The PDK used here is IHP SG13G2 with a modified .lib file: the timing, capacitance and power values were changed, while the .lef, .gds and wire RC files are unchanged. All results below are for the modified .lib, and differ from what the original PDK gives.

===== config.mk =====
export PLATFORM = ihp-sg13g2
export DESIGN_NAME = avalon_arbiter_flat
export DESIGN_NICKNAME = d
export VERILOG_FILES = /design/src/rtl/avalon_arbiter_pkg.sv /design/src/rtl/avalon_arbiter_if.sv /design/src/rtl/avalon_rr_select.sv /design/src/rtl/avalon_arbiter.sv /design/src/flat_wrapper.sv
export SDC_FILE = /design/constraint.sdc
export NUM_CORES = 1
export LEC_CHECK = 0
export BUFFER_PORTS_ARGS = -buffer_cell sg13g2_buf_4
export CAP_MARGIN = 20
export CORE_MARGIN = 18
export CORE_UTILIZATION = 31
export DETAILED_ROUTE_END_ITERATION = 8
export LIB_FILES = /design/modified/sg13g2_stdcell_typ_1p20V_25C.lib
export MAX_ROUTING_LAYER = Metal4
export PLACE_DENSITY = 0.89
export SYNTH_ARGS = -nofsm -noshare
export SYNTH_HDL_FRONTEND = slang
export SYNTH_SLANG_ARGS = --single-unit
export TNS_END_PERCENT = 20

===== constraint.sdc =====
create_clock -name clk -period 1.4 [get_ports clk]
set_input_delay 0.28 -clock clk [delete_from_list [all_inputs] [get_ports clk]]
set_output_delay 0.28 -clock clk [all_outputs]
set_load 0.01 [all_outputs]

===== src/rtl/avalon_arbiter_pkg.sv =====
// avalon_arbiter_pkg
//   Shared types for the two-master Avalon-MM arbiter: bus widths, the
//   arbiter FSM state enum and the 1-bit master index.
//   No ports (package).
package avalon_arbiter_pkg;

  localparam int ADDR_W = 32;
  localparam int DATA_W = 32;
  localparam int BE_W   = DATA_W / 8;

  typedef enum logic [1:0] {
    IDLE   = 2'd0,
    GRANT0 = 2'd1,
    GRANT1 = 2'd2
  } arb_state_t;

  // 0 = master 0 (instruction port), 1 = master 1 (data port)
  typedef logic master_idx_t;

  // GRANT state that belongs to a given master index.
  function automatic arb_state_t grant_state(master_idx_t m);
    return m ? GRANT1 : GRANT0;
  endfunction

endpackage


===== src/rtl/avalon_arbiter_if.sv =====
// avalon_arbiter_if
//   One Avalon-MM link (address, byte lanes, read/write strobes, data,
//   waitrequest, readdata).
//   Modports:
//     master : the side that issues transfers (drives address/read/write...)
//     slave  : the side that answers (drives waitrequest/readdata)
interface avalon_arbiter_if;
  import avalon_arbiter_pkg::*;

  logic [ADDR_W-1:0] address;
  logic [BE_W-1:0]   byteenable;
  logic              read;
  logic              write;
  logic [DATA_W-1:0] writedata;
  logic              waitrequest;
  logic [DATA_W-1:0] readdata;

  modport master (
    output address, byteenable, read, write, writedata,
    input  waitrequest, readdata
  );

  modport slave (
    input  address, byteenable, read, write, writedata,
    output waitrequest, readdata
  );

endinterface


===== src/rtl/avalon_rr_select.sv =====
// avalon_rr_select
//   Two-way round-robin pick used when the arbiter is idle.
//   Ports:
//     req[1:0]   : request vector, bit n = master n requesting
//     last_grant : master that received the most recent grant
//     winner     : master to grant next (don't-care when req == 0)
module avalon_rr_select
  import avalon_arbiter_pkg::*;
(
  input  logic [1:0]  req,
  input  master_idx_t last_grant,
  output master_idx_t winner
);

  always_comb begin
    winner = 1'b0;
    case (req)
      2'b01:   winner = 1'b0;
      2'b10:   winner = 1'b1;
      // Contention: whoever did not win last time goes next.
      2'b11:   winner = ~last_grant;
      default: winner = 1'b0;
    endcase
  end

endmodule


===== src/rtl/avalon_arbiter.sv =====
// avalon_arbiter
//   Arbitrates two Avalon-MM masters onto one shared RAM slave.
//   A grant is decided in IDLE and held until the granted master completes
//   (request with s_waitrequest low) or drops its request; the FSM then
//   returns to IDLE for one cycle before the next grant.
//   Parameters:
//     FIRST_PRIORITY : master that wins the first contended request after reset
//   Ports:
//     clk   : clock, all state on its rising edge
//     reset : asynchronous, active-high
//     m0    : master 0 (instruction port), arbiter is its slave
//     m1    : master 1 (data port), arbiter is its slave
//     s     : link to the shared RAM, arbiter is its master
module avalon_arbiter
  import avalon_arbiter_pkg::*;
#(
  parameter int FIRST_PRIORITY = 0
) (
  input  logic            clk,
  input  logic            reset,
  avalon_arbiter_if.slave  m0,
  avalon_arbiter_if.slave  m1,
  avalon_arbiter_if.master s
);

  // Reset value of last_grant is the *other* master, so FIRST_PRIORITY wins
  // the first contended arbitration.
  localparam master_idx_t LAST_GRANT_RST = (FIRST_PRIORITY == 0) ? 1'b1 : 1'b0;

  arb_state_t  state_reg, state_next;
  master_idx_t last_grant_reg, last_grant_next;
  master_idx_t winner;
  logic [1:0]  req;

  assign req = {m1.read | m1.write, m0.read | m0.write};

  avalon_rr_select u_rr_select (
    .req        (req),
    .last_grant (last_grant_reg),
    .winner     (winner)
  );

  always_ff @(posedge clk or posedge reset) begin
    if (reset) begin
      state_reg      <= IDLE;
      last_grant_reg <= LAST_GRANT_RST;
    end else begin
      state_reg      <= state_next;
      last_grant_reg <= last_grant_next;
    end
  end

  // Read data is broadcast; only the granted master treats it as valid.
  assign m0.readdata = s.readdata;
  assign m1.readdata = s.readdata;

  always_comb begin
    state_next      = state_reg;
    last_grant_next = last_grant_reg;
    s.address       = '0;
    s.byteenable    = '0;
    s.read          = 1'b0;
    s.write         = 1'b0;
    s.writedata     = '0;
    m0.waitrequest  = 1'b1;
    m1.waitrequest  = 1'b1;

    case (state_reg)
      IDLE: begin
        if (|req) begin
          state_next      = grant_state(winner);
          last_grant_next = winner;
        end
      end

      GRANT0: begin
        s.address      = m0.address;
        s.byteenable   = m0.byteenable;
        s.read         = m0.read;
        s.write        = m0.write;
        s.writedata    = m0.writedata;
        m0.waitrequest = s.waitrequest;
        // Completion or abandoned request both release the slave.
        if (!req[0] || !s.waitrequest) begin
          state_next = IDLE;
        end
      end

      GRANT1: begin
        s.address      = m1.address;
        s.byteenable   = m1.byteenable;
        s.read         = m1.read;
        s.write        = m1.write;
        s.writedata    = m1.writedata;
        m1.waitrequest = s.waitrequest;
        if (!req[1] || !s.waitrequest) begin
          state_next = IDLE;
        end
      end

      default: state_next = IDLE;
    endcase
  end

endmodule


===== src/flat_wrapper.sv =====
// flat-port wrapper written by rule: the top's interface ports become plain ports
module avalon_arbiter_flat import avalon_arbiter_pkg::*;
#(
  parameter int FIRST_PRIORITY = 0
)
  (clk, reset, m0_address, m0_byteenable, m0_read, m0_write, m0_writedata, m0_waitrequest, m0_readdata, m1_address, m1_byteenable, m1_read, m1_write, m1_writedata, m1_waitrequest, m1_readdata, s_address, s_byteenable, s_read, s_write, s_writedata, s_waitrequest, s_readdata);
  avalon_arbiter_if m0_i ();
  avalon_arbiter_if m1_i ();
  avalon_arbiter_if s_i ();
  input  logic clk;
  input  logic reset;
  input wire logic [$bits(m0_i.address)-1:0] m0_address;
  input wire logic [$bits(m0_i.byteenable)-1:0] m0_byteenable;
  input wire logic [$bits(m0_i.read)-1:0] m0_read;
  input wire logic [$bits(m0_i.write)-1:0] m0_write;
  input wire logic [$bits(m0_i.writedata)-1:0] m0_writedata;
  output wire logic [$bits(m0_i.waitrequest)-1:0] m0_waitrequest;
  output wire logic [$bits(m0_i.readdata)-1:0] m0_readdata;
  input wire logic [$bits(m1_i.address)-1:0] m1_address;
  input wire logic [$bits(m1_i.byteenable)-1:0] m1_byteenable;
  input wire logic [$bits(m1_i.read)-1:0] m1_read;
  input wire logic [$bits(m1_i.write)-1:0] m1_write;
  input wire logic [$bits(m1_i.writedata)-1:0] m1_writedata;
  output wire logic [$bits(m1_i.waitrequest)-1:0] m1_waitrequest;
  output wire logic [$bits(m1_i.readdata)-1:0] m1_readdata;
  output wire logic [$bits(s_i.address)-1:0] s_address;
  output wire logic [$bits(s_i.byteenable)-1:0] s_byteenable;
  output wire logic [$bits(s_i.read)-1:0] s_read;
  output wire logic [$bits(s_i.write)-1:0] s_write;
  output wire logic [$bits(s_i.writedata)-1:0] s_writedata;
  input wire logic [$bits(s_i.waitrequest)-1:0] s_waitrequest;
  input wire logic [$bits(s_i.readdata)-1:0] s_readdata;
  assign m0_i.address = m0_address;
  assign m0_i.byteenable = m0_byteenable;
  assign m0_i.read = m0_read;
  assign m0_i.write = m0_write;
  assign m0_i.writedata = m0_writedata;
  assign m0_waitrequest = m0_i.waitrequest;
  assign m0_readdata = m0_i.readdata;
  assign m1_i.address = m1_address;
  assign m1_i.byteenable = m1_byteenable;
  assign m1_i.read = m1_read;
  assign m1_i.write = m1_write;
  assign m1_i.writedata = m1_writedata;
  assign m1_waitrequest = m1_i.waitrequest;
  assign m1_readdata = m1_i.readdata;
  assign s_address = s_i.address;
  assign s_byteenable = s_i.byteenable;
  assign s_read = s_i.read;
  assign s_write = s_i.write;
  assign s_writedata = s_i.writedata;
  assign s_i.waitrequest = s_waitrequest;
  assign s_i.readdata = s_readdata;
  avalon_arbiter #(.FIRST_PRIORITY(FIRST_PRIORITY)) u_core (.clk(clk), .reset(reset), .m0(m0_i), .m1(m1_i), .s(s_i));
endmodule

===== ihp-sg13g2_excerpts/config.mk =====
# From ihp-sg13g2/config.mk (excerpt)
# A value set with ?= is a default, which the design's own settings replace.
export DONT_USE_CELLS += \
sg13g2_lgcp_1 \
sg13g2_sighold \
sg13g2_slgcp_1 \
sg13g2_dfrbp_2
export MIN_ROUTING_LAYER    ?= Metal2
export MAX_ROUTING_LAYER    ?= Metal5

===== ihp-sg13g2_excerpts/tech.lef =====
# From ihp-sg13g2/lef/sg13g2_tech.lef (excerpt)
LAYER Metal1
  TYPE ROUTING ;
  DIRECTION HORIZONTAL ;
  PITCH 0.42 ;
  WIDTH 0.16 ;
END Metal1
LAYER Metal2
  TYPE ROUTING ;
  DIRECTION VERTICAL ;
  PITCH 0.48 ;
  WIDTH 0.20 ;
END Metal2
LAYER Metal3
  TYPE ROUTING ;
  DIRECTION HORIZONTAL ;
  PITCH 0.42 ;
  WIDTH 0.20 ;
END Metal3
LAYER Metal4
  TYPE ROUTING ;
  DIRECTION VERTICAL ;
  PITCH 0.48 ;
  WIDTH 0.20 ;
END Metal4
LAYER Metal5
  TYPE ROUTING ;
  DIRECTION HORIZONTAL ;
  PITCH 0.42 ;
  WIDTH 0.20 ;
END Metal5
# From ihp-sg13g2/lef/sg13g2_stdcell.lef (excerpt)
SITE CoreSite
  CLASS CORE ;
  SIZE 0.48 BY 3.78 ;
END CoreSite

===== ihp-sg13g2_excerpts/setRC.tcl =====
# From ihp-sg13g2/setRC.tcl (excerpt)
# Resistance in kohm and capacitance in pF, per um of wire. Final timing uses extracted values instead.
set_layer_rc -layer Metal2 -resistance 2.53519E-03 -capacitance 1.69121E-04
set_layer_rc -layer Metal3 -resistance 1.54329E-03 -capacitance 1.82832E-04
set_layer_rc -layer Metal4 -resistance 6.31424E-04 -capacitance 1.66454E-04
set_layer_rc -layer Metal5 -resistance 6.84051E-04 -capacitance 8.57431E-05
set_wire_rc -signal -resistance 2.07259E-03 -capacitance 1.73072E-04
set_wire_rc -clock -resistance 2.48603E-03 -capacitance 1.44812E-04

===== ihp-sg13g2_excerpts/modified/cells.lib =====
/* modified .lib (not the original values) */
/* An excerpt, not the whole library; the values are the modified ones that the flow read. Cells:
   for some kinds of gate, the type with the most instances after synthesis of run 1. Some cells of
   the worst setup path after synthesis of run 1 are included. Delay tables are given for some arcs
   of that path, cut to the rows and columns near its slews and loads. Of an arc's conditions, only
   those that set its delay on the path are kept. Further tables are examples, with their first few
   index points only. Other cells, attributes and tables are omitted. */
/* /design/modified/sg13g2_stdcell_typ_1p20V_25C.lib (modified) */
library (sg13g2_stdcell_typ_1p20V_25C) {
  delay_model : table_lookup;
  capacitive_load_unit (1,pf);
  leakage_power_unit : "1pW";
  time_unit : "1ns";
  voltage_unit : "1V";
  nom_voltage : 1.2;
  power_lut_template (POWER_7x7ds1) {
    variable_1 : input_transition_time;
    variable_2 : total_output_net_capacitance;
  }
  lu_table_template (TIMING_DELAY_7x7ds1) {
    variable_1 : input_net_transition;
    variable_2 : total_output_net_capacitance;
  }
  cell (sg13g2_a22oi_1) {
    area : 10.8486;
    cell_leakage_power : 88.8736;
    pin (Y) {
      direction : "output";
      function : "!((A1*A2)+(B1*B2))";
      timing () {
        related_pin : "A2";
        timing_sense : negative_unate;
        timing_type : combinational;
        when : "(A1 * B1)";
        cell_fall (TIMING_DELAY_7x7ds1) {
          index_1 ("0.0186, 0.0966");
          index_2 ("0.001, 0.0234");
          values ( \
            "0.0377382, 0.111815", \
            "0.0612855, 0.140934" \
          );
        }
      }
      internal_power () {
        related_pin : "B2";
        rise_power (POWER_7x7ds1) {
          index_1 ("0.0186, 0.0966");
          index_2 ("0.001, 0.0234, 0.039");
          values ( \
            "0.00290148, 0.00317546, 0.00316223", \
            "0.00260456, 0.00292192, 0.00298967" \
          );
        }
      }
    }
    pin (A1) {
      direction : "input";
      capacitance : 0.00304154;
      rise_capacitance : 0.00301896;
      fall_capacitance : 0.00306412;
    }
    pin (A2) {
      direction : "input";
      capacitance : 0.00303378;
      rise_capacitance : 0.00308412;
      fall_capacitance : 0.00298344;
    }
    pin (B1) {
      direction : "input";
      capacitance : 0.00297711;
      rise_capacitance : 0.00311155;
      fall_capacitance : 0.00284269;
    }
    pin (B2) {
      direction : "input";
      capacitance : 0.00295508;
      rise_capacitance : 0.00301721;
      fall_capacitance : 0.00289296;
    }
  }
  cell (sg13g2_buf_1) {
    area : 7.2576;
    cell_leakage_power : 66.1902;
    pin (X) {
      direction : "output";
      function : "A";
      internal_power () {
        related_pin : "A";
        rise_power (POWER_7x7ds1) {
          index_1 ("0.0186, 0.0966, 0.174");
          index_2 ("0.001, 0.0234");
          values ( \
            "0.00457154, 0.00489954", \
            "0.00435444, 0.00462329", \
            "0.00438483, 0.00458206" \
          );
        }
      }
    }
    pin (A) {
      direction : "input";
      capacitance : 0.00172018;
      rise_capacitance : 0.00174247;
      fall_capacitance : 0.00169788;
    }
  }
  cell (sg13g2_buf_16) {
    area : 45.36;
    pin (X) {
      direction : "output";
      function : "A";
      timing () {
        related_pin : "A";
        timing_sense : positive_unate;
        timing_type : combinational;
        cell_rise (TIMING_DELAY_7x7ds1) {
          index_1 ("0.0186, 0.0966, 0.174");
          index_2 ("0.001, 0.3744, 0.624");
          values ( \
            "0.0604472, 0.140337, 0.187923", \
            "0.101099, 0.182278, 0.229764", \
            "0.127468, 0.210825, 0.258099" \
          );
        }
      }
    }
    pin (A) {
      direction : "input";
      capacitance : 0.0129579;
      rise_capacitance : 0.0131752;
      fall_capacitance : 0.0127406;
    }
  }
  cell (sg13g2_buf_8) {
    area : 23.5872;
    pin (X) {
      direction : "output";
      function : "A";
      timing () {
        related_pin : "A";
        timing_sense : positive_unate;
        timing_type : combinational;
        cell_rise (TIMING_DELAY_7x7ds1) {
          index_1 ("0.0186, 0.0966, 0.174");
          index_2 ("0.001, 0.1872");
          values ( \
            "0.06034, 0.139008", \
            "0.101173, 0.181111", \
            "0.127738, 0.209796" \
          );
        }
      }
    }
    pin (A) {
      direction : "input";
      capacitance : 0.00650999;
      rise_capacitance : 0.00661873;
      fall_capacitance : 0.00640127;
    }
  }
  cell (sg13g2_dfrbpq_1) {
    area : 48.9888;
    cell_leakage_power : 280.784;
    pin (Q) {
      direction : "output";
      function : "IQ";
      timing () {
        related_pin : "CLK";
        timing_sense : non_unate;
        timing_type : rising_edge;
        cell_rise (TIMING_DELAY_7x7ds1) {
          index_1 ("0.0186, 0.0966");
          index_2 ("0.001, 0.0234");
          values ( \
            "0.14537, 0.206047", \
            "0.180311, 0.241523" \
          );
        }
      }
    }
    pin (CLK) {
      direction : "input";
      capacitance : 0.00290816;
      rise_capacitance : 0.00311782;
      fall_capacitance : 0.00266357;
    }
    pin (D) {
      direction : "input";
      capacitance : 0.0014906;
      rise_capacitance : 0.00148001;
      fall_capacitance : 0.00150121;
    }
    pin (RESET_B) {
      direction : "input";
      capacitance : 0.00534099;
      rise_capacitance : 0.00535142;
      fall_capacitance : 0.0053323;
    }
    ff (IQ,IQN) {
      clear : "RESET_B'";
      clocked_on : "CLK";
      next_state : "D";
    }
  }
  cell (sg13g2_inv_1) {
    area : 5.4432;
    cell_leakage_power : 37.1719;
    pin (Y) {
      direction : "output";
      function : "!(A)";
      timing () {
        related_pin : "A";
        timing_sense : negative_unate;
        timing_type : combinational;
        cell_rise (TIMING_DELAY_7x7ds1) {
          index_1 ("0.0186, 0.0966");
          index_2 ("0.001, 0.0234");
          values ( \
            "0.0125445, 0.0517871", \
            "0.0242984, 0.0777012" \
          );
        }
      }
      internal_power () {
        related_pin : "A";
        rise_power (POWER_7x7ds1) {
          index_1 ("0.0186, 0.0966, 0.174");
          index_2 ("0.001, 0.0234, 0.039");
          values ( \
            "0.00180686, 0.00232351, 0.00231641", \
            "0.00180632, 0.00203591, 0.00212714", \
            "0.00202467, 0.00196963, 0.00202474" \
          );
        }
      }
    }
    pin (A) {
      direction : "input";
      capacitance : 0.00209324;
      rise_capacitance : 0.00213102;
      fall_capacitance : 0.00205547;
    }
  }
  cell (sg13g2_nand2b_1) {
    area : 9.072;
    cell_leakage_power : 114.47;
    pin (Y) {
      direction : "output";
      function : "!(!A_N*B)";
      timing () {
        related_pin : "A_N";
        timing_sense : positive_unate;
        timing_type : combinational;
        cell_rise (TIMING_DELAY_7x7ds1) {
          index_1 ("0.0186, 0.0966, 0.174");
          index_2 ("0.001, 0.0234, 0.039");
          values ( \
            "0.0401092, 0.0905235, 0.124035", \
            "0.0657896, 0.116643, 0.150299", \
            "0.0819857, 0.133305, 0.166907" \
          );
        }
      }
    }
    pin (A_N) {
      direction : "input";
      capacitance : 0.00197312;
      rise_capacitance : 0.00199945;
      fall_capacitance : 0.00194679;
    }
    pin (B) {
      direction : "input";
      capacitance : 0.00266233;
      rise_capacitance : 0.00276646;
      fall_capacitance : 0.0025582;
    }
  }
  cell (sg13g2_nor2b_2) {
    area : 12.7008;
    pin (Y) {
      direction : "output";
      function : "!(A+!B_N)";
      timing () {
        related_pin : "B_N";
        timing_sense : positive_unate;
        timing_type : combinational;
        cell_rise (TIMING_DELAY_7x7ds1) {
          index_1 ("0.0186, 0.0966, 0.174");
          index_2 ("0.001, 0.0468");
          values ( \
            "0.086413, 0.23538", \
            "0.128242, 0.27734", \
            "0.156013, 0.305983" \
          );
        }
      }
    }
    pin (A) {
      direction : "input";
      capacitance : 0.00578508;
      rise_capacitance : 0.00594454;
      fall_capacitance : 0.00562564;
    }
    pin (B_N) {
      direction : "input";
      capacitance : 0.00273408;
      rise_capacitance : 0.00277952;
      fall_capacitance : 0.00268864;
    }
  }
  cell (sg13g2_nor3_1) {
    area : 9.072;
    cell_leakage_power : 68.4606;
    pin (Y) {
      direction : "output";
      function : "!(A+B+C)";
    }
    pin (A) {
      direction : "input";
      capacitance : 0.0030712;
      rise_capacitance : 0.00302953;
      fall_capacitance : 0.00311286;
    }
    pin (B) {
      direction : "input";
      capacitance : 0.00308271;
      rise_capacitance : 0.0030729;
      fall_capacitance : 0.00309252;
    }
    pin (C) {
      direction : "input";
      capacitance : 0.00295674;
      rise_capacitance : 0.0030357;
      fall_capacitance : 0.00287777;
    }
  }
  cell (sg13g2_o21ai_1) {
    area : 9.072;
    cell_leakage_power : 56.988;
    pin (Y) {
      direction : "output";
      function : "!((A1+A2)*B1)";
      timing () {
        related_pin : "A1";
        timing_sense : negative_unate;
        timing_type : combinational;
        cell_rise (TIMING_DELAY_7x7ds1) {
          index_1 ("0.0186, 0.0966, 0.174");
          index_2 ("0.001, 0.0234");
          values ( \
            "0.0655047, 0.219154", \
            "0.0934413, 0.250911", \
            "0.111606, 0.27809" \
          );
        }
      }
    }
    pin (A1) {
      direction : "input";
      capacitance : 0.00242752;
      rise_capacitance : 0.00249421;
      fall_capacitance : 0.00236082;
    }
    pin (A2) {
      direction : "input";
      capacitance : 0.00240523;
      rise_capacitance : 0.00253983;
      fall_capacitance : 0.00227064;
    }
    pin (B1) {
      direction : "input";
      capacitance : 0.00231093;
      rise_capacitance : 0.00237573;
      fall_capacitance : 0.00224614;
    }
  }
  cell (sg13g2_or2_2) {
    area : 10.8864;
    cell_leakage_power : 122.727;
    pin (X) {
      direction : "output";
      function : "(A+B)";
      timing () {
        related_pin : "A";
        timing_sense : positive_unate;
        timing_type : combinational;
        cell_rise (TIMING_DELAY_7x7ds1) {
          index_1 ("0.0186, 0.0966");
          index_2 ("0.001, 0.0468");
          values ( \
            "0.0452726, 0.0939672", \
            "0.073523, 0.12274" \
          );
        }
      }
    }
    pin (A) {
      direction : "input";
      capacitance : 0.00233329;
      rise_capacitance : 0.00232215;
      fall_capacitance : 0.00234443;
    }
    pin (B) {
      direction : "input";
      capacitance : 0.00216945;
      rise_capacitance : 0.00221923;
      fall_capacitance : 0.00211966;
    }
  }
}

Results with the modified .lib:
### Use of the excerpt's cells after synthesis of run 1

Instances and area
* inv_1: number 73, area of all instances 397.4 µm²
* a22oi_1: number 70, area of all instances 759.4 µm²
* buf_1: number 64, area of all instances 464.5 µm²
* buf_8: number 9, area of all instances 212.3 µm²
* buf_16: number 7, area of all instances 317.5 µm²
* dfrbpq_1: number 3, area of all instances 147.0 µm²
* nor3_1: number 3, area of all instances 27.2 µm²
* o21ai_1: number 3, area of all instances 27.2 µm²
* or2_2: number 2, area of all instances 21.8 µm²
* nor2b_2: number 1, area of all instances 12.7 µm²
* nand2b_1: number 1, area of all instances 9.1 µm²
* other types (5): number 8, area of all instances 72.6 µm²
* all cells: number 244, area of all instances 2468.6 µm²

### Slew, load and delay along the worst setup path after synthesis of run 1

OpenSTA, ideal clock, no wires.

* path kind: register -> output
* launch clock arrival: 0.0000 ns

Arc by arc
* dfrbpq_1: timing arc CLK -> Q, edges rise -> rise, input transition 0.0000 ns, fanout 1, load 0.0066 pF, arc delay 0.1522 ns, arrival at the output 0.1522 ns
* buf_8: timing arc A -> X, edges rise -> rise, input transition 0.0360 ns, fanout 8, load 0.0207 pF, arc delay 0.0778 ns, arrival at the output 0.2300 ns
* nor2b_2: timing arc B_N -> Y, edges rise -> rise, input transition 0.0266 ns, fanout 1, load 0.0066 pF, arc delay 0.1090 ns, arrival at the output 0.3390 ns
* buf_8: timing arc A -> X, edges rise -> rise, input transition 0.0563 ns, fanout 7, load 0.0922 pF, arc delay 0.1189 ns, arrival at the output 0.4579 ns
* buf_16: timing arc A -> X, edges rise -> rise, input transition 0.0644 ns, fanout 10, load 0.0308 pF, arc delay 0.0908 ns, arrival at the output 0.5487 ns
* a22oi_1: timing arc A2 -> Y, edges rise -> fall, input transition 0.0257 ns, fanout 1, load 0.0021 pF, arc delay 0.0434 ns, arrival at the output 0.5921 ns
* inv_1: timing arc A -> Y, edges fall -> rise, input transition 0.0309 ns, fanout 1, load 0.0100 pF, arc delay 0.0311 ns, arrival at the output 0.6231 ns

* arrival time: 0.6231 ns
* data required time: 1.1200 ns
* path slack: 0.4969 ns

Results with the modified .lib:
==> summary.log, run 1 <==
[synth] most frequent cells after synthesis 73 x sg13g2_inv_1, 70 x sg13g2_a22oi_1, 64 x sg13g2_buf_1, 9 x sg13g2_buf_8, 7 x sg13g2_buf_16
[critical_path] R2R depth 2
[placed_design] cell total after placement 402
[critical_path] crit path launch type flop
[critical_path] start of the worst register-to-register path u_core.state_reg[0]
[worst_hold_path] destination of the worst hold path u_core.last_grant_reg
[outcome] status completed
[synth] Synth area leader sg13g2_a22oi_1
[layout] FILL cells 408
[clock_network] cell at the root of the clock tree sg13g2_buf_4
[synth] dominant synthesized flop cell sg13g2_dfrbpq_1
[floorplanning] area enclosed by the die boundary 0.01570 mm²
[sta] number of hold violations in the final report 0
[clock_network] CTS H-Tree Depth 1
[clock_network] number of sinks driven by the clock tree 3
[grt] global-route wire length before repair 16110 µm
[floorplanning] number of rows created at floorplan 23
[clock_network] number of CTS-inserted buffers 3
[grt] All-Layer GR Usage 13.14%
[sta] number of max-fanout violations in the final report 0
[sta] RSZ-0062 raised after global routing yes
[clock_network] count of hold-fix buffers inserted at cts 0
[synth] share of the yosys chip area belonging to registers 5.954%
[sta] f_max 759.3 MHz
[sta] share of the clock period used by the worst path 94.07%
[floorplanning] vertical die dimension 125.3 µm
[layout] number of nets in the finished design 583
[layout] share of post-route cells with drive strength above 1 57.49%
[floorplanning] CORE AREA 0.007720 mm²
[clock_network] clock-pin transition on the worst setup and hold timing paths 0.03 ns
[synth] most frequent cell after synthesis sg13g2_inv_1
[synth] synthesized instance count 244
[drt] average routed wire per standard cell 28.24 µm
[clock_network] maximum number of buffers from clock root to sink 2
[layout] # diodes 0
[clock_network] TritonCTS clock tree done
[sta] worst clock skew 0.002309 ns
[drt] number of nets with antenna violations after routing 0
[sta] fin crit period 1.317 ns
[synth] yosys stat area 0.002469 mm²
[critical_path] Worst Path Arrival 1.04 ns
[drt] drt initial violations 117
[clock_network] later-pin clock latency in the skew report 0.17 ns
[synth] YS warnings 1
[layout] number of flip-flops in the largest register 2
[placed_design] RD Place Congestion 0.7267
[grt] Remaining Overflow, GRT 0
[floorplanning] horizontal die dimension 125.3 µm
[drt] final wirelength 11500 µm
[worst_hold_path] Worst Hold Launch u_core.last_grant_reg
[placed_design] half-perimeter wire length after placement 10740 µm
[synth] top-area cell type share of the netlist area 30.76%
[critical_path] FF-to-FF setup slack 0.83 ns
[worst_hold_path] count of cells along the worst hold path 2
[critical_path] data required time of the critical path 1.12 ns
[placed_design] number of input and output port buffers inserted 214
[critical_path] class of the most critical setup path reg2out
[sta] pin slew with the least headroom to its limit 0.1601 ns
[drt] post-detailed-route DRC marker count 0
[synth] combined area of all synthesized cells 0.002471 mm²
[power_and_ir_drop] Leakage 153.4 nW
[power_and_ir_drop] pwr/cell area 529.2 mW/mm²
[synth] Net Count, Synth 419
[synth] post-synthesis sequential element count 3
[drt] ratio of routed vias to standard cells 4.872
[critical_path] CP endpoint kind primary output
[synth] Area contributors post-synth sg13g2_a22oi_1 31%, sg13g2_buf_1 19%, sg13g2_inv_1 16%, sg13g2_buf_16 13%, sg13g2_buf_8 8.6%
[power_and_ir_drop] Max IR drop VDD 6384 µV
[drt] number of search-and-repair iterations in the first detailed-routing pass 4
[power_and_ir_drop] Design Power 2.561 mW
[critical_path] reg2reg end u_core.state_reg[0]
[run] number of maximum-capacitance violations 0
[layout] final cell count without fillers 407
[grt] largest net degree at the start of global routing 9
[sta] remaining max-slew budget at the tightest pin 93.62%
[synth] synthesized area per cell 10.13 µm²
[floorplanning] # Taps 0
[layout] Area Overhead vs Synth 95.81%
[floorplanning] io pins 311
[worst_hold_path] type of the most critical hold path reg2reg
[synth] synth unique cells 16
[critical_path] Critical Path Fanout Max 7
[grt] number of global-route vias before repair 2023
[floorplanning] starting density of the core 32.01%
[drt] total via count in the routed design 1983
[sta] max-slew violation count 0
[grt] antenna violations before repair 0
[sta] Setup violations, final 0
==> critical path, cell delays in order (launching register included) <==
cell and delay [ns]:
sg13g2_dfrbpq_1 0.20, sg13g2_nor2b_1 0.13, sg13g2_buf_1 0.16, sg13g2_buf_1 0.20, sg13g2_a22oi_1 0.07, sg13g2_inv_1 0.02, sg13g2_buf_4 0.09
==> timing repair <==
| action | in CTS | in global routing |
|---|---|---|
| setup buffers | 0 | 1 |
| gates cloned | 0 | 0 |
| endpoints found under the setup margin | 3 | 58 |
| gates resized for setup | 1 | 10 |
==> report_power, final <==
group / internal, mW / total (mW) / switching [mW]
Combinational: 1.18 / 2.24 / 1.06
Sequential: 0.175 / 0.206 / 0.0304
Clock: 0.0826 / 0.114 / 0.0309
==> metrics by stage <==
| stage | util [%] | setup WS, ns | hold WS [ns] | setup TNS (ns) | instance area (µm²) |
|---|---|---|---|---|---|
| finish | 62.68 | 0.08308 | 0.2987 | 0 | 4839 |
| global route | 62.68 | -0.03134 | 0.3206 | -0.3112 | 4839 |
| CTS | 62.33 | 0.007696 | 0.2980 | 0 | 4812 |
| detailed placement | 61.55 | 0.1748 | 0.2902 | 0 | 4752 |
| global placement | 61.55 | 0.2392 | 0.2762 | 0 | 4752 |
| floorplan | - | 0.4969 | 0.2613 | 0 | 2471 |
==> worst max-delay path by stage <==
stage / start / endpoint / slack (ns)
global route: u_core.state_reg[1] / s_writedata[4] / -0.03
global placement: u_core.state_reg[1] / s_writedata[4] / 0.24
finish: u_core.state_reg[1] / s_writedata[4] / 0.08
CTS: u_core.state_reg[0] / s_writedata[16] / 0.008
floorplan: u_core.state_reg[0] / s_address[0] / 0.50
detailed placement: u_core.state_reg[0] / s_address[23] / 0.17
==> layout make-up <==
class,count,area (µm²),area share [%]
Inverter,73,397.4,8.211
Multi-Input combinational cell,87,918.1,18.97
Sequential cell,3,147.0,3.037
Clock buffer,4,58.06,1.200
Timing Repair Buffer,240,3319,68.58
==> routing by layer <==
layer | GRT usage (%) | wire length, µm | vias to the layer above
Metal2 | 22.88 | 5499 | 850
Metal5 | - | 0 | -
Metal1 | - | - | 1056
Metal3 | 15.23 | 5557 | 77
Metal4 | 0.6323 | 438 | 0
==> cells in the final DEF, fill, tap and decap left out, drive strengths merged <==
master and n:
nand2 1, nor2b 3, a22oi 70, dfrbpq 3, nor2 3, nor4 1
or2 2, inv 73, nand2b 1, nor3 3, buf 244, o21ai 3
==> cells by family after synthesis <==
family | count (synthesis) | synth area share, %
buf+inv | 154 | 56.96
compound gates | 73 | 31.87
simple gates | 14 | 5.219
flops | 3 | 5.954
(Power assumes the default switching activity.)
==> inputs of run 2 (changes only) <==
--- a/config.mk
+++ b/config.mk
@@ -11,7 +11,6 @@
 export CORE_UTILIZATION = 31
 export DETAILED_ROUTE_END_ITERATION = 8
 export LIB_FILES = /design/modified/sg13g2_stdcell_typ_1p20V_25C.lib
-export MAX_ROUTING_LAYER = Metal4
 export PLACE_DENSITY = 0.89
 export SYNTH_ARGS = -nofsm -noshare
 export SYNTH_HDL_FRONTEND = slang
Results with the modified .lib:
==> run 2 against run 1 <==
Effect of this change: die area did not move; critical path depth is the same; via count is 0.91% higher; cell count did not move; clock skew about the same.
==> summary.log, run 2 (synthesized netlist as in run 1, its figures left out) <==
[critical_path] cell seen most often among critical-path stages sg13g2_buf_1
[sta] Setup violations, final 0 [unchanged]
[critical_path] sequence of cells on the critical path nor2b_1 > buf_1 > buf_1 > a22oi_1 > inv_1 > buf_4
[clock_network] number of sinks driven by the clock tree 3 [unchanged]
[layout] highest-count cells in the layout ignoring fill and taps 218 x sg13g2_buf_4, 73 x sg13g2_inv_1, 70 x sg13g2_a22oi_1
[sta] worst clock skew 0.002713 ns [+0.0004044 ns]
[layout] Area Overhead vs Synth 95.81% [unchanged]
[sta] number of hold violations in the final report 0 [unchanged]
[critical_path] class of the most critical setup path reg2out
[run] number of maximum-capacitance violations 0 [unchanged]
[clock_network] later-pin clock latency in the skew report 0.17 ns [about the same]
[drt] number of search-and-repair iterations in the first detailed-routing pass 4 [unchanged]
[drt] post-detailed-route DRC marker count 0 [unchanged]
[floorplanning] # Taps 0 [unchanged]
[drt] number of nets with antenna violations after routing 0 [unchanged]
[floorplanning] starting density of the core 32.01% [unchanged]
[layout] final cell count without fillers 407 [unchanged]
[sta] share of the clock period used by the worst path 94.69% [+0.63 points]
[grt] Remaining Overflow, GRT 0 [unchanged]
[power_and_ir_drop] Design Power 2.566 mW [+0.22%]
[critical_path] Worst Path Arrival 1.05 ns [about the same]
[critical_path] data required time of the critical path 1.12 ns [about the same]
[drt] Metal3 WL post-DR 5577 µm [+0.36%]
[layout] number of nets in the finished design 583 [unchanged]
[placed_design] RD Place Congestion 0.5773 [-21%]
[critical_path] Critical Path Fanout Max 7 [unchanged]
[sta] max-slew violation count 0 [unchanged]
[drt] total via count in the routed design 2001 [+0.91%]
[critical_path] slowest stage cell, crit path sg13g2_dfrbpq_1
[floorplanning] area enclosed by the die boundary 0.01570 mm² [unchanged]
[power_and_ir_drop] Max IR drop VDD 6355 µV [-0.46%]
[grt] All-Layer GR Usage 9.436% [-3.7 points]
[clock_network] TritonCTS clock tree done
[power_and_ir_drop] pwr/cell area 530.3 mW/mm² [+0.22%]
[grt] number of global-route vias before repair 2001 [-1.1%]
[sta] remaining max-slew budget at the tightest pin 93.61% [about the same]
[sta] fin crit period 1.326 ns [+0.008756 ns]
[placed_design] post-place instance area 0.004752 mm² [unchanged]
[layout] commonest non-fill, non-tap cell in the layout sg13g2_buf_4
[grt] largest net degree at the start of global routing 9 [unchanged]
[placed_design] half-perimeter wire length after placement 10740 µm [unchanged]
[drt] average routed wire per standard cell 28.34 µm [+0.33%]
[sta] RSZ-0062 raised after global routing yes
[clock_network] count of hold-fix buffers inserted at cts 0 [unchanged]
[floorplanning] horizontal die dimension 125.3 µm [unchanged]
[sta] pin slew with the least headroom to its limit 0.1602 ns [+0.0001259 ns]
[floorplanning] CORE AREA 0.007720 mm² [unchanged]
[drt] final wirelength 11530 µm [+0.33%]
[worst_hold_path] type of the most critical hold path reg2reg
[layout] # diodes 0 [unchanged]
[power_and_ir_drop] Leakage 153.4 nW [unchanged]
[sta] f_max 754.3 MHz [-0.66%]
[drt] Metal4 routed WL 341 µm [-22%]
[placed_design] cell total after placement 402 [unchanged]
[drt] ratio of routed vias to standard cells 4.916 [+0.91%]
[clock_network] clock-pin transition on the worst setup and hold timing paths 0.03 ns [about the same]
[floorplanning] io pins 311 [unchanged]
[floorplanning] number of rows created at floorplan 23 [unchanged]
[outcome] status completed
[layout] summed area of non-filler cells in the final layout 0.004839 mm² [unchanged]
[layout] share of post-route cells with drive strength above 1 57.49% [unchanged]
[grt] global-route wire length before repair 16100 µm [about the same]
[drt] drt initial violations 130 [+11%]
[clock_network] maximum number of buffers from clock root to sink 2 [unchanged]
[grt] antenna violations before repair 0 [unchanged]
[clock_network] CTS H-Tree Depth 1 [unchanged]
[clock_network] number of CTS-inserted buffers 3 [unchanged]
[placed_design] number of input and output port buffers inserted 214 [unchanged]
[critical_path] Largest delay share family, worst path buffers and inverters
[clock_network] cell at the root of the clock tree sg13g2_buf_4
[layout] Finished Core Util 62.68% [unchanged]
[critical_path] crit path launch type flop
[critical_path] Critical path buffers and inverters 4 [unchanged]
[critical_path] highest cell delay on the worst timing path 0.21 ns [about the same]
[sta] number of max-fanout violations in the final report 0 [unchanged]
[drt] Metal2 layer wirelength in the final routing 5614 µm [+2.1%]
[layout] number of flip-flops in the largest register 2 [unchanged]
[critical_path] CP endpoint kind primary output
[floorplanning] vertical die dimension 125.3 µm [unchanged]
run 2: cell counts in the layout (fill, tap and decap cells not counted):
No cell type changed its count.
run 2: final timing paths:
check                                      startpoint                    end  slack (ns)  cells past startpoint
worst max register to register    u_core.state_reg[0]    u_core.state_reg[0]        0.83                      2
max in group asynchronous                       reset  u_core.last_grant_reg        1.06                      2
worst min register to register  u_core.last_grant_reg  u_core.last_grant_reg        0.30                      2
worst max-delay path              u_core.state_reg[1]         s_writedata[4]        0.07                      6
min in group asynchronous                       reset    u_core.state_reg[1]        0.32                      2
worst min-delay path            u_core.last_grant_reg  u_core.last_grant_reg        0.30                      2
run 2: timing repair:
action | in CTS | in global routing
setup buffers | 0 | 1
resized for setup | 1 | 10
setup endpoints to repair | 3 | 58
pin swaps | 0 | 0
run 2: layout make-up:
type,instances,area (µm²)
Clock buffer,4,58.06
Fill cell,408,2881
Inverter,73,397.4
Multi-Input combinational cell,87,918.1
Sequential cell,3,147.0
Timing Repair Buffer,240,3319
run 2: power breakdown:
part / internal (mW) / switching (mW)
registers: 0.175 / 0.0307
logic: 1.18 / 1.07
clock network: 0.0826 / 0.0316
total: 1.44 / 1.13
run 2: tightest hold or removal path: stages, from the launching register on:
cell and delay, ns:
sg13g2_dfrbpq_1 0.18, sg13g2_o21ai_1 0.05, sg13g2_o21ai_1 0.04
run 2: stage by stage:
step                worst slack (ns)  hold slack (ns)  TNS (ns)
global route                -0.03134           0.3206   -0.3112
CTS                         0.007696           0.2980         0
global placement              0.2392           0.2762         0
floorplan                     0.4969           0.2613         0
finish                       0.07432           0.2964         0
detailed placement            0.1748           0.2902         0
run 2: layer usage:
metal	share of wire [%]	vias to the layer above	track usage, %
Metal1	-	1056	-
Metal5	0	-	0
Metal2	49	868	22.91
Metal3	48	77	15.23
Metal4	3.0	0	0.6323
